File: config.mk
export PLATFORM = ihp-sg13g2
export DESIGN_NAME = telemetry_tx_scheduler
export DESIGN_NICKNAME = d
export VERILOG_FILES = /design/src/rtl/telemetry_tx_scheduler.sv
export SDC_FILE = /design/constraint.sdc
export NUM_CORES = 1
export LEC_CHECK = 0
export BUFFER_PORTS_ARGS = -buffer_cell sg13g2_buf_2
export CELL_PAD_IN_SITES_DETAIL_PLACEMENT = 1
export CELL_PAD_IN_SITES_GLOBAL_PLACEMENT = 2
export CORE_MARGIN = 22
export CORE_UTILIZATION = 40
export DETAILED_ROUTE_END_ITERATION = 12
export PLACE_DENSITY_LB_ADDON = 0.1
export SYNTH_ARGS = -nofsm -noshare
export SYNTH_HDL_FRONTEND = slang
export SYNTH_SLANG_ARGS = --single-unit
File: constraint.sdc
create_clock -name clk -period 2.53 [get_ports clk]
set_clock_uncertainty 0.2 [all_clocks]
set_input_delay 0.253 -clock clk [delete_from_list [all_inputs] [get_ports clk]]
set_output_delay 0.253 -clock clk [all_outputs]
set_load 0.05 [all_outputs]
File: src/rtl/telemetry_tx_scheduler.sv
// Schedules the single UART transmitter. It sends periodic 10-byte game-state frames,
// which take priority over 2-byte event messages. Messages are never interleaved.
module telemetry_tx_scheduler #(
    parameter int unsigned FRAME_PERIOD = 200_000,
    parameter logic [7:0]  HDR_BYTE     = 8'hAA,
    parameter logic [7:0]  FTR_BYTE     = 8'h55,
    parameter logic [7:0]  EVT_BYTE     = 8'hE5
) (
    input  logic       clk,
    input  logic       rst,
    input  logic [3:0] score_left,
    input  logic [3:0] score_right,
    input  logic [3:0] pos_left,
    input  logic [3:0] pos_right,
    input  logic [5:0] ball_x,
    input  logic [5:0] ball_y,
    input  logic [3:0] ball_radius,
    input  logic       evt_valid,
    input  logic [7:0] evt_data,
    output logic       evt_ready,
    input  logic       tx_busy,
    output logic       tx_start,
    output logic [7:0] tx_data,
    output logic       frame_sent,
    output logic [7:0] overrun_cnt
);
    localparam int unsigned CNT_W = (FRAME_PERIOD > 1) ? $clog2(FRAME_PERIOD) : 1;
    localparam logic [CNT_W-1:0] CNT_LAST = CNT_W'(FRAME_PERIOD - 1);

    typedef enum logic [1:0] {IDLE, START, WAIT_ACK, WAIT_DONE} state_t;

    state_t           state;
    logic [CNT_W-1:0] period_cnt;
    logic             tick;
    logic             frame_pend;
    logic             src_frame;
    logic [3:0]       idx;
    logic [3:0]       idx_nxt;
    logic             last_byte;
    logic [7:0]       evt_latch;
    logic [7:0]       chk;
    logic [7:0]       nxt_frame_byte;
    logic [3:0]       snap_sl, snap_sr, snap_pl, snap_pr, snap_br;
    logic [5:0]       snap_bx, snap_by;

    assign tick = (period_cnt == CNT_LAST);

    always_ff @(posedge clk or posedge rst) begin
        if (rst)       period_cnt <= '0;
        else if (tick) period_cnt <= '0;
        else           period_cnt <= period_cnt + 1'b1;
    end

    // The snapshot is only written on an accepted tick, so an in-flight frame stays coherent.
    always_ff @(posedge clk or posedge rst) begin
        if (rst) begin
            snap_sl <= '0;
            snap_sr <= '0;
            snap_pl <= '0;
            snap_pr <= '0;
            snap_bx <= '0;
            snap_by <= '0;
            snap_br <= '0;
        end else if (tick && !frame_pend) begin
            snap_sl <= score_left;
            snap_sr <= score_right;
            snap_pl <= pos_left;
            snap_pr <= pos_right;
            snap_bx <= ball_x;
            snap_by <= ball_y;
            snap_br <= ball_radius;
        end
    end

    always_comb begin
        chk = {4'h0, snap_sl} ^ {4'h0, snap_sr} ^ {4'h0, snap_pl} ^ {4'h0, snap_pr}
            ^ {2'b00, snap_bx} ^ {2'b00, snap_by} ^ {4'h0, snap_br};
        idx_nxt        = idx + 4'd1;
        last_byte      = src_frame ? (idx == 4'd9) : (idx == 4'd1);
        nxt_frame_byte = FTR_BYTE;
        case (idx_nxt)
            4'd1:    nxt_frame_byte = {4'h0, snap_sl};
            4'd2:    nxt_frame_byte = {4'h0, snap_sr};
            4'd3:    nxt_frame_byte = {4'h0, snap_pl};
            4'd4:    nxt_frame_byte = {4'h0, snap_pr};
            4'd5:    nxt_frame_byte = {2'b00, snap_bx};
            4'd6:    nxt_frame_byte = {2'b00, snap_by};
            4'd7:    nxt_frame_byte = {4'h0, snap_br};
            4'd8:    nxt_frame_byte = chk;
            default: nxt_frame_byte = FTR_BYTE;
        endcase
    end

    // tx_start/tx_data are loaded on entry to START, so the pulse coincides with the START cycle.
    always_ff @(posedge clk or posedge rst) begin
        if (rst) begin
            state       <= IDLE;
            frame_pend  <= 1'b0;
            src_frame   <= 1'b0;
            idx         <= '0;
            evt_latch   <= '0;
            tx_start    <= 1'b0;
            tx_data     <= '0;
            evt_ready   <= 1'b0;
            frame_sent  <= 1'b0;
            overrun_cnt <= '0;
        end else begin
            tx_start   <= 1'b0;
            evt_ready  <= 1'b0;
            frame_sent <= 1'b0;

            if (tick) begin
                if (!frame_pend)              frame_pend  <= 1'b1;
                else if (overrun_cnt != 8'hFF) overrun_cnt <= overrun_cnt + 8'd1;
            end

            case (state)
                IDLE: begin
                    if (frame_pend) begin
                        src_frame <= 1'b1;
                        idx       <= '0;
                        tx_data   <= HDR_BYTE;
                        tx_start  <= 1'b1;
                        state     <= START;
                    end else if (!tick && evt_valid) begin
                        evt_ready <= 1'b1;
                        evt_latch <= evt_data;
                        src_frame <= 1'b0;
                        idx       <= '0;
                        tx_data   <= EVT_BYTE;
                        tx_start  <= 1'b1;
                        state     <= START;
                    end
                end
                START: state <= WAIT_ACK;
                WAIT_ACK: begin
                    if (tx_busy) state <= WAIT_DONE;
                end
                WAIT_DONE: begin
                    if (!tx_busy) begin
                        if (last_byte) begin
                            state <= IDLE;
                            if (src_frame) begin
                                frame_pend <= 1'b0;
                                frame_sent <= 1'b1;
                            end
                        end else begin
                            idx      <= idx_nxt;
                            tx_data  <= src_frame ? nxt_frame_byte : evt_latch;
                            tx_start <= 1'b1;
                            state    <= START;
                        end
                    end
                end
                default: state <= IDLE;
            endcase
        end
    end
endmodule

==> impl_summary.log, run 1 <==
[metrics] status: finished, violations left
[metrics] violations in the final reports: fanout limit
[metrics] total count of max-transition violations in the final report: 0
[metrics] transition time of the tightest slew-check pin: 0.2879 ns
[metrics] commonest non-fill, non-tap cells in the layout: sg13g2_dfrbpq_1 (85), sg13g2_buf_2 (64), sg13g2_mux2_1 (53), sg13g2_dlygate4sd3_1 (41), sg13g2_xnor2_1 (37)
[metrics] CTS tree: built
[metrics] Peak Freq: 504.8 MHz
[metrics] total of fill cells in the finished design: 1174
[metrics] Horiz. Die Dim: 181.2 µm
[metrics] number of clock sinks: 85
[metrics] core area: 18620 µm²
[metrics] biggest area consumer among synthesized cells: sg13g2_dfrbpq_1
[metrics] Detail Placement HPWL: 10720 µm
[metrics] total congestion overflow: 0
[metrics] root buffer cell: sg13g2_buf_4
[metrics] Port Buf Inserts: 62
[metrics] TAP cells: 0
[metrics] CP Capture Type: register
[metrics] clock share of power: 22.4%
[metrics] number of maximum-capacitance violations: 0
[metrics] post-detailed-route wirelength per cell: 27.45 µm
[metrics] final critical delay including setup and external delays: 1.981 ns
[metrics] hold-fix buffer count after cts: 41
[metrics] syn nets: 410
[metrics] multi-input combinational cell area: 3081 µm²
[metrics] maximum VDD drop: 5.913 mV
[metrics] CP max stage delay: 0.30 ns
[metrics] cells after synthesis: 366
[metrics] total count of hold-check failures in the final report: 0
[metrics] post-synthesis register bit count: 85
[metrics] data required time at the worst endpoint: 2.56 ns
[metrics] total number of H-tree levels: 4
[metrics] post-synthesis sequential area ratio: 55.32%
[metrics] Yosys top cell area share: 55.32%
[metrics] die outline height: 181.2 µm
[metrics] maximum number of pins on one net before global-route repair: 17
[metrics] Final Cycle Share: 78.29%
[metrics] Netlist cell types: 35
[metrics] antenna violations before repair: 0
[metrics] Layout Nets: 549
[metrics] Cell Int Power: 2.854 mW
[metrics] Clock Path Buffers: 2
[metrics] cts bufs inserted: 17
[metrics] total power per unit cell area: 404.9 nW/µm²
[metrics] DRC violation count after routing: 0
[metrics] residual antenna-violating net count after detailed routing: 0
[metrics] net switching share of the total power: 23.91%
[metrics] CP Launch Type: register
[metrics] area of the mapped netlist: 7528 µm²
[metrics] maximum net fanout on the critical path: 8
[metrics] die area: 32830 µm²
[metrics] total length of routed wires: 14110 µm
[metrics] Diodes inserted: 0
[metrics] Critical Path Source: period_cnt[1]
[metrics] num rows: 36
[metrics] final weighted congestion in routability-driven placement: 0.5261
[metrics] worst rel slew slack: 88.52%
[metrics] final non-filler cell area: 9264 µm²
[metrics] most common cell after layout, fill and taps aside: sg13g2_dfrbpq_1
[metrics] path category of the worst min-delay check: primary input to asynchronous set/reset pin
[metrics] max-fanout violation count: 1
[metrics] Iteration-0 DRC Markers: 125
[metrics] GRT Util Overall: 6.109%
[metrics] layout cell share with drive strength beyond 1: 17.51%
[metrics] Seq. cell area: 4164 µm²
[metrics] start-to-end type of the worst setup path: register to register
[metrics] top-level I/O count: 63
[metrics] clock latency reported for the late side of the worst-skew pair: 0.34 ns
[metrics] power share of the sequential group: 57.6%
[metrics] drt pass-1 iters: 4
[metrics] origin of the critical flop-to-flop path: period_cnt[1]
[metrics] clock input transition at the sequential cells of the worst setup and hold paths: 0.03 ns
[metrics] TNS Setup: 0 ns
[metrics] detail-routed via count per cell: 5.926
[metrics] post-cts sizing count: 0
[metrics] area of placed instances: 8143 µm²
[metrics] total number of yosys warnings: 1
[metrics] Cell Chain, Critical Path: and4_2 > nand2_2 > or4_1 > nor2_2 > buf_4 > buf_1 > mux2_1
[metrics] unrepaired setup endpoints after global routing: false
[metrics] global-route wire length before repair: 22840 µm
[metrics] library cell contributing the largest single delay on the critical path: sg13g2_or4_1
[metrics] sw power: 0.8971 mW
[metrics] final setup fails: 0
[metrics] standby leakage power: 606.4 nW
[metrics] postcts setup bufs: 0
[metrics] effective utilization at floorplan: 40.44%
[metrics] top area cells in the synthesized netlist: sg13g2_dfrbpq_1 (55%), sg13g2_mux2_1 (13%), sg13g2_xnor2_1 (7.1%)
[metrics] Mapped Avg Cell Area: 20.57 µm²
[metrics] area added between synthesis and finish: 23.07%
[metrics] vias in the first global route: 3511
[metrics] Comb pwr share: 20.0%
[metrics] worst path arrival time: 2.01 ns
[metrics] total vias in the final route: 3046
==> kinds of logic (layout without fill, tap and decap cells) <==
family                    count (synthesis)  in the layout  synth area share, %
AOI/OAI and AO/OA                        52             52                6.938
DFF                                      85             85                55.32
and+or+nand+nor                          99             99                12.34
xor gates and xnor gates                 46             46                8.870
muxes                                    53             53                12.77
buffers and inverters                    31            179                3.760
==> through the flow <==
step	setup slack (ns)	instances	utilization [%]	hold WS (ns)	total power, mW
2_1_floorplan	0.3978	366	-	0.05899	2.675
3_3_place_gp	0.5852	445	43.74	0.06985	2.890
3_5_place_dp	0.5251	445	43.74	0.07756	2.905
4_1_cts	0.5112	514	49.77	0.02632	3.795
5_1_grt	0.4130	514	49.77	0.03979	3.930
6_report	0.5492	514	49.77	0.03564	3.751
==> final timing paths <==
kind,to,slack [ns],cells past startpoint
max in group asynchronous,evt_latch[3],1.53,4
setup reg to reg,snap_sr[2],0.55,7
hold reg to reg,period_cnt[5],0.08,1
hold / removal,period_cnt[14],0.04,2
min in group clk,state[0],0.04,4
setup / recovery,snap_sr[2],0.55,7
==> cell type report <==
type                       instances  area share, %
multi-input combinational        250          33.25
sequential                        85          44.95
inverter                          20          1.312
clock buffer                      17          4.230
timing repair buffer             131          15.61
clock inverter                    11         0.6463
==> layer usage <==
| metal | vias to the layer above | wire length (µm) | global-route usage [%] | part of all wire (%) |
|---|---|---|---|---|
| Metal3 | 19 | 6874 | 10.56 | 49 |
| Metal2 | 1399 | 7110 | 14.26 | 50 |
| Metal5 | - | 0 | 0 | 0 |
| Metal4 | 0 | 123 | 0 | 0.87 |
| Metal1 | 1628 | - | - | - |
==> worst max-delay path, delay by kind of cell, from the launching register on <==
family                 cells  cell delay [ns]
multiplexers               1             0.20
AND/OR/NAND/NOR            4             0.86
flip-flops                 1             0.22
buffers and inverters      2             0.39
==> cell usage after synthesis <==
| library cell | count |
|---|---|
| sg13g2_a221oi_1 | 6 |
| sg13g2_nor3_2 | 3 |
| sg13g2_mux2_1 | 53 |
| sg13g2_or3_1 | 1 |
| sg13g2_buf_8 | 4 |
| sg13g2_and4_1 | 2 |
| sg13g2_nor2_1 | 22 |
| sg13g2_nand2_2 | 1 |
| sg13g2_inv_8 | 1 |
| sg13g2_a21oi_1 | 14 |
| sg13g2_a22oi_1 | 8 |
| sg13g2_and4_2 | 1 |
| sg13g2_buf_1 | 4 |
| sg13g2_nor2b_1 | 3 |
| sg13g2_xnor2_1 | 37 |
| sg13g2_nand2_1 | 22 |
| sg13g2_inv_1 | 19 |
| sg13g2_nand3b_1 | 2 |
| sg13g2_nor4_1 | 4 |
| sg13g2_nor3_1 | 2 |
| sg13g2_a21o_1 | 1 |
| sg13g2_o21ai_1 | 23 |
| sg13g2_nor4_2 | 1 |
| sg13g2_nor2_2 | 1 |
| sg13g2_nand2b_1 | 6 |
| sg13g2_buf_4 | 2 |
| sg13g2_or4_1 | 3 |
| sg13g2_dfrbpq_1 | 85 |
| sg13g2_nand4_1 | 7 |
| sg13g2_xor2_1 | 9 |
| sg13g2_and3_1 | 2 |
| sg13g2_or2_1 | 2 |
| sg13g2_nand3_1 | 8 |
| sg13g2_and2_1 | 6 |
| sg13g2_buf_2 | 1 |
==> power groups by stage <==
stage / logic [mW] / clock network [mW] / registers, mW
after CTS: 0.764 / 0.865 / 2.17
after global routing: 0.829 / 0.922 / 2.18
final: 0.751 / 0.840 / 2.16
after detailed placement: 0.721 / 0 / 2.18
after global placement: 0.708 / 0 / 2.18
after floorplan: 0.429 / 0 / 2.25
==> sequential cells by signal (all words and copies together) (netlist names) <==
name,cells
snap_br,4
state,2
overrun_cnt,8
frame_pend,1
src_frame,1
frame_sent,1
evt_latch,8
snap_sl,4
snap_pl,4
evt_ready,1
snap_pr,4
tx_start,1
idx,4
period_cnt,18
snap_sr,4
snap_bx,6
snap_by,6
tx_data,8
Note: power is estimated with default switching activity, not from simulation.
==> run 2, diff against run 1 <==
--- a/config.mk
+++ b/config.mk
@@ -9,7 +9,7 @@
 export CELL_PAD_IN_SITES_DETAIL_PLACEMENT = 1
 export CELL_PAD_IN_SITES_GLOBAL_PLACEMENT = 2
 export CORE_MARGIN = 22
-export CORE_UTILIZATION = 40
+export CORE_UTILIZATION = 36
 export DETAILED_ROUTE_END_ITERATION = 12
 export PLACE_DENSITY_LB_ADDON = 0.1
 export SYNTH_ARGS = -nofsm -noshare
==> constraint.sdc (replaced) <==
create_clock -name clk -period 1.75 [get_ports clk]
set_clock_uncertainty 0.2 [all_clocks]
set_input_delay 0.175 -clock clk [delete_from_list [all_inputs] [get_ports clk]]
set_output_delay 0.175 -clock clk [all_outputs]
set_load 0.05 [all_outputs]
==> impl_summary.log, run 2 (synthesis results as in run 1) <==
[metrics] data required time at the worst endpoint: 1.73 ns
[metrics] unrepaired setup endpoints after global routing: false
[metrics] Diodes inserted: 0
[metrics] final weighted congestion in routability-driven placement: 0.5215
[metrics] worst reg2reg setup slack: 0.08 ns
[metrics] transition time of the tightest slew-check pin: 0.2967 ns
[metrics] Port Buf Inserts: 62
[metrics] Cell Chain, Critical Path: and4_2 > nand2_2 > or4_1 > buf_4 > nor2_2 > buf_8 > buf_1 > mux2_1
[metrics] layout cell share with drive strength beyond 1: 19.18%
[metrics] Clock Path Buffers: 2
[metrics] Layout Nets: 572
[metrics] cts bufs inserted: 17
[metrics] Comb pwr share: 18.3%
[metrics] total congestion overflow: 0
[metrics] CP Launch Type: register
[metrics] worst rel slew slack: 88.17%
[metrics] detail-routed via count per cell: 5.803
[metrics] number of cells on the worst reg-to-reg path: 8
[metrics] maximum number of pins on one net before global-route repair: 17
[metrics] maximum net fanout on the critical path: 5
[metrics] Critical Path Sink: snap_bx[5]
[metrics] effective utilization at floorplan: 36.27%
[metrics] DRC violation count after routing: 0
[metrics] Peak Freq: 598.3 MHz
[metrics] final setup fails: 0
[metrics] total vias in the final route: 3116
[metrics] Final Cycle Share: 95.52%
[metrics] core area: 20750 µm²
[metrics] vias in the first global route: 3624
[metrics] net switching share of the total power: 23.08%
[metrics] clock share of power: 32.2%
[metrics] standby leakage power: 712.4 nW
[metrics] area added between synthesis and finish: 31.96%
[metrics] crit path buf inv count: 3
[metrics] start-to-end type of the worst setup path: register to register
[metrics] library cell contributing the largest single delay on the critical path: sg13g2_dfrbpq_1
[metrics] maximum VDD drop: 6.162 mV
[metrics] Horiz. Die Dim: 188.6 µm
[metrics] top-level I/O count: 63
[metrics] origin of the critical flop-to-flop path: period_cnt[0]
[metrics] total power per unit cell area: 632.8 nW/µm²
[metrics] GRT Util Overall: 5.804%
[metrics] global-route wire length before repair: 23440 µm
[metrics] CP Capture Type: register
[metrics] total count of max-transition violations in the final report: 0
[metrics] Cell Int Power: 4.834 mW
[metrics] area of placed instances: 8312 µm²
[metrics] number of maximum-capacitance violations: 0
[metrics] clock input transition at the sequential cells of the worst setup and hold paths: 0.03 ns
[metrics] Largest register FFs: 18
[metrics] CP max stage delay: 0.23 ns
[metrics] Top delay family on crit path: simple AND/OR/NAND/NOR gates
[metrics] violations in the final reports: fanout limit
[metrics] clock latency reported for the late side of the worst-skew pair: 0.30 ns
[metrics] most common cell after layout, fill and taps aside: sg13g2_dfrbpq_1
[metrics] num rows: 38
[metrics] CTS tree: built
[metrics] endpoint of the most critical register-to-register path: snap_bx[5]
[metrics] Iteration-0 DRC Markers: 90
[metrics] post-detailed-route wirelength per cell: 27.21 µm
[metrics] Critical Path Source: period_cnt[0]
[metrics] routed length on Metal2: 7153 µm
[metrics] number of clock sinks: 85
[metrics] Stages on worst setup path: 8
[metrics] power share of the sequential group: 49.5%
[metrics] total of fill cells in the finished design: 1315
[metrics] final non-filler cell area: 9934 µm²
[metrics] total count of hold-check failures in the final report: 0
[metrics] Detail Placement HPWL: 11120 µm
[metrics] max-fanout violation count: 1
[metrics] total length of routed wires: 14610 µm
[metrics] TAP cells: 0
[metrics] wire length on Metal3: 7423 µm
[metrics] commonest non-fill, non-tap cells in the layout: sg13g2_dfrbpq_1 (84), sg13g2_buf_2 (66), sg13g2_mux2_1 (53), sg13g2_dlygate4sd3_1 (42), sg13g2_xnor2_1 (37)
[metrics] most flop-heavy register: period_cnt
[metrics] total number of H-tree levels: 4
[metrics] root buffer cell: sg13g2_buf_8
[metrics] die area: 35570 µm²
[metrics] worst path arrival time: 1.65 ns
[metrics] amount of wire on Metal4 after detailed routing: 22 µm
[metrics] path category of the worst min-delay check: primary input to asynchronous set/reset pin
[metrics] status: finished, violations left
[metrics] sw power: 1.451 mW
[metrics] TNS Setup: 0 ns
[metrics] antenna violations before repair: 0
[metrics] drt pass-1 iters: 5
[metrics] die outline height: 188.6 µm
[metrics] final critical delay including setup and external delays: 1.672 ns
[metrics] residual antenna-violating net count after detailed routing: 0
==> run 2: cell count changes in the layout (fill, tap and decap cells not counted), moves of 2 or more <==
cell,before,now
sg13g2_buf_1,25,36
sg13g2_buf_8,16,8
sg13g2_buf_16,0,16
sg13g2_buf_2,64,66
==> run 2: layout make-up <==
| cell class | count | area (µm²) | share of cell area, % |
|---|---|---|---|
| Sequential cell | 85 | 4166 | 41.94 |
| Multi-Input combinational cell | 250 | 3081 | 31.01 |
| Timing Repair Buffer | 154 | 1755 | 17.66 |
| Clock buffer | 17 | 749.3 | 7.543 |
| Inverter | 20 | 123.4 | 1.242 |
| Clock inverter | 11 | 59.88 | 0.6027 |
==> run 2: what timing repair did <==
item	CTS	global route
resized for setup	0	5
setup buffers	0	10
hold buffers	41	1
endpoints found under the setup margin	0	35
endpoints found under the hold margin	45	1
==> run 2: how the worst min path moves through the flow <==
| stage | from | end | slack, ns |
|---|---|---|---|
| 2_1_floorplan | tx_busy | frame_sent | 0.05 |
| 3_3_place_gp | period_cnt[3] | period_cnt[3] | 0.07 |
| 3_5_place_dp | period_cnt[3] | period_cnt[3] | 0.08 |
| 4_1_cts | evt_valid | tx_data[2] | 0.02 |
| 5_1_grt | rst | evt_latch[4] | 0.05 |
| 6_report | rst | snap_bx[2] | 0.05 |
==> run 2: metrics by stage <==
step	setup slack (ns)	utilization [%]	std cells	hold slack [ns]	power (mW)
after global routing	0.003713	47.87	537	0.04527	6.564
after detailed placement	0.01236	40.05	457	0.07734	4.236
after CTS	0.002930	47.18	526	0.02317	6.347
after global placement	0.02945	40.05	457	0.06952	4.233
final	0.07848	47.87	537	0.05068	6.286
after floorplan	0.2321	-	366	0.04536	3.861
==> run 2: power groups by stage <==
| stage | sequential [mW] | clock, mW | combinational [mW] |
|---|---|---|---|
| global placement | 3.14 | 0 | 1.10 |
| finish | 3.11 | 2.03 | 1.15 |
| global route | 3.13 | 2.16 | 1.27 |
| detailed placement | 3.14 | 0 | 1.10 |
| floorplan | 3.24 | 0 | 0.620 |
| CTS | 3.11 | 2.07 | 1.17 |
==> run 2: worst register-to-register path, stage by stage, from the launching register on <==
cell,delay (ns)
sg13g2_dfrbpq_1,0.23
sg13g2_and4_2,0.23
sg13g2_nand2_2,0.07
sg13g2_or4_1,0.21
sg13g2_buf_4,0.09
sg13g2_nor2_2,0.11
sg13g2_buf_8,0.11
sg13g2_buf_1,0.13
sg13g2_mux2_1,0.18
==> run 2: routing by layer <==
metal | up-vias | GRT usage, % | part of all wire (%)
Metal5 | - | 0 | 0.089
Metal4 | 2 | 0 | 0.15
Metal3 | 5 | 10.62 | 51
Metal2 | 1432 | 12.79 | 49
Metal1 | 1677 | - | -
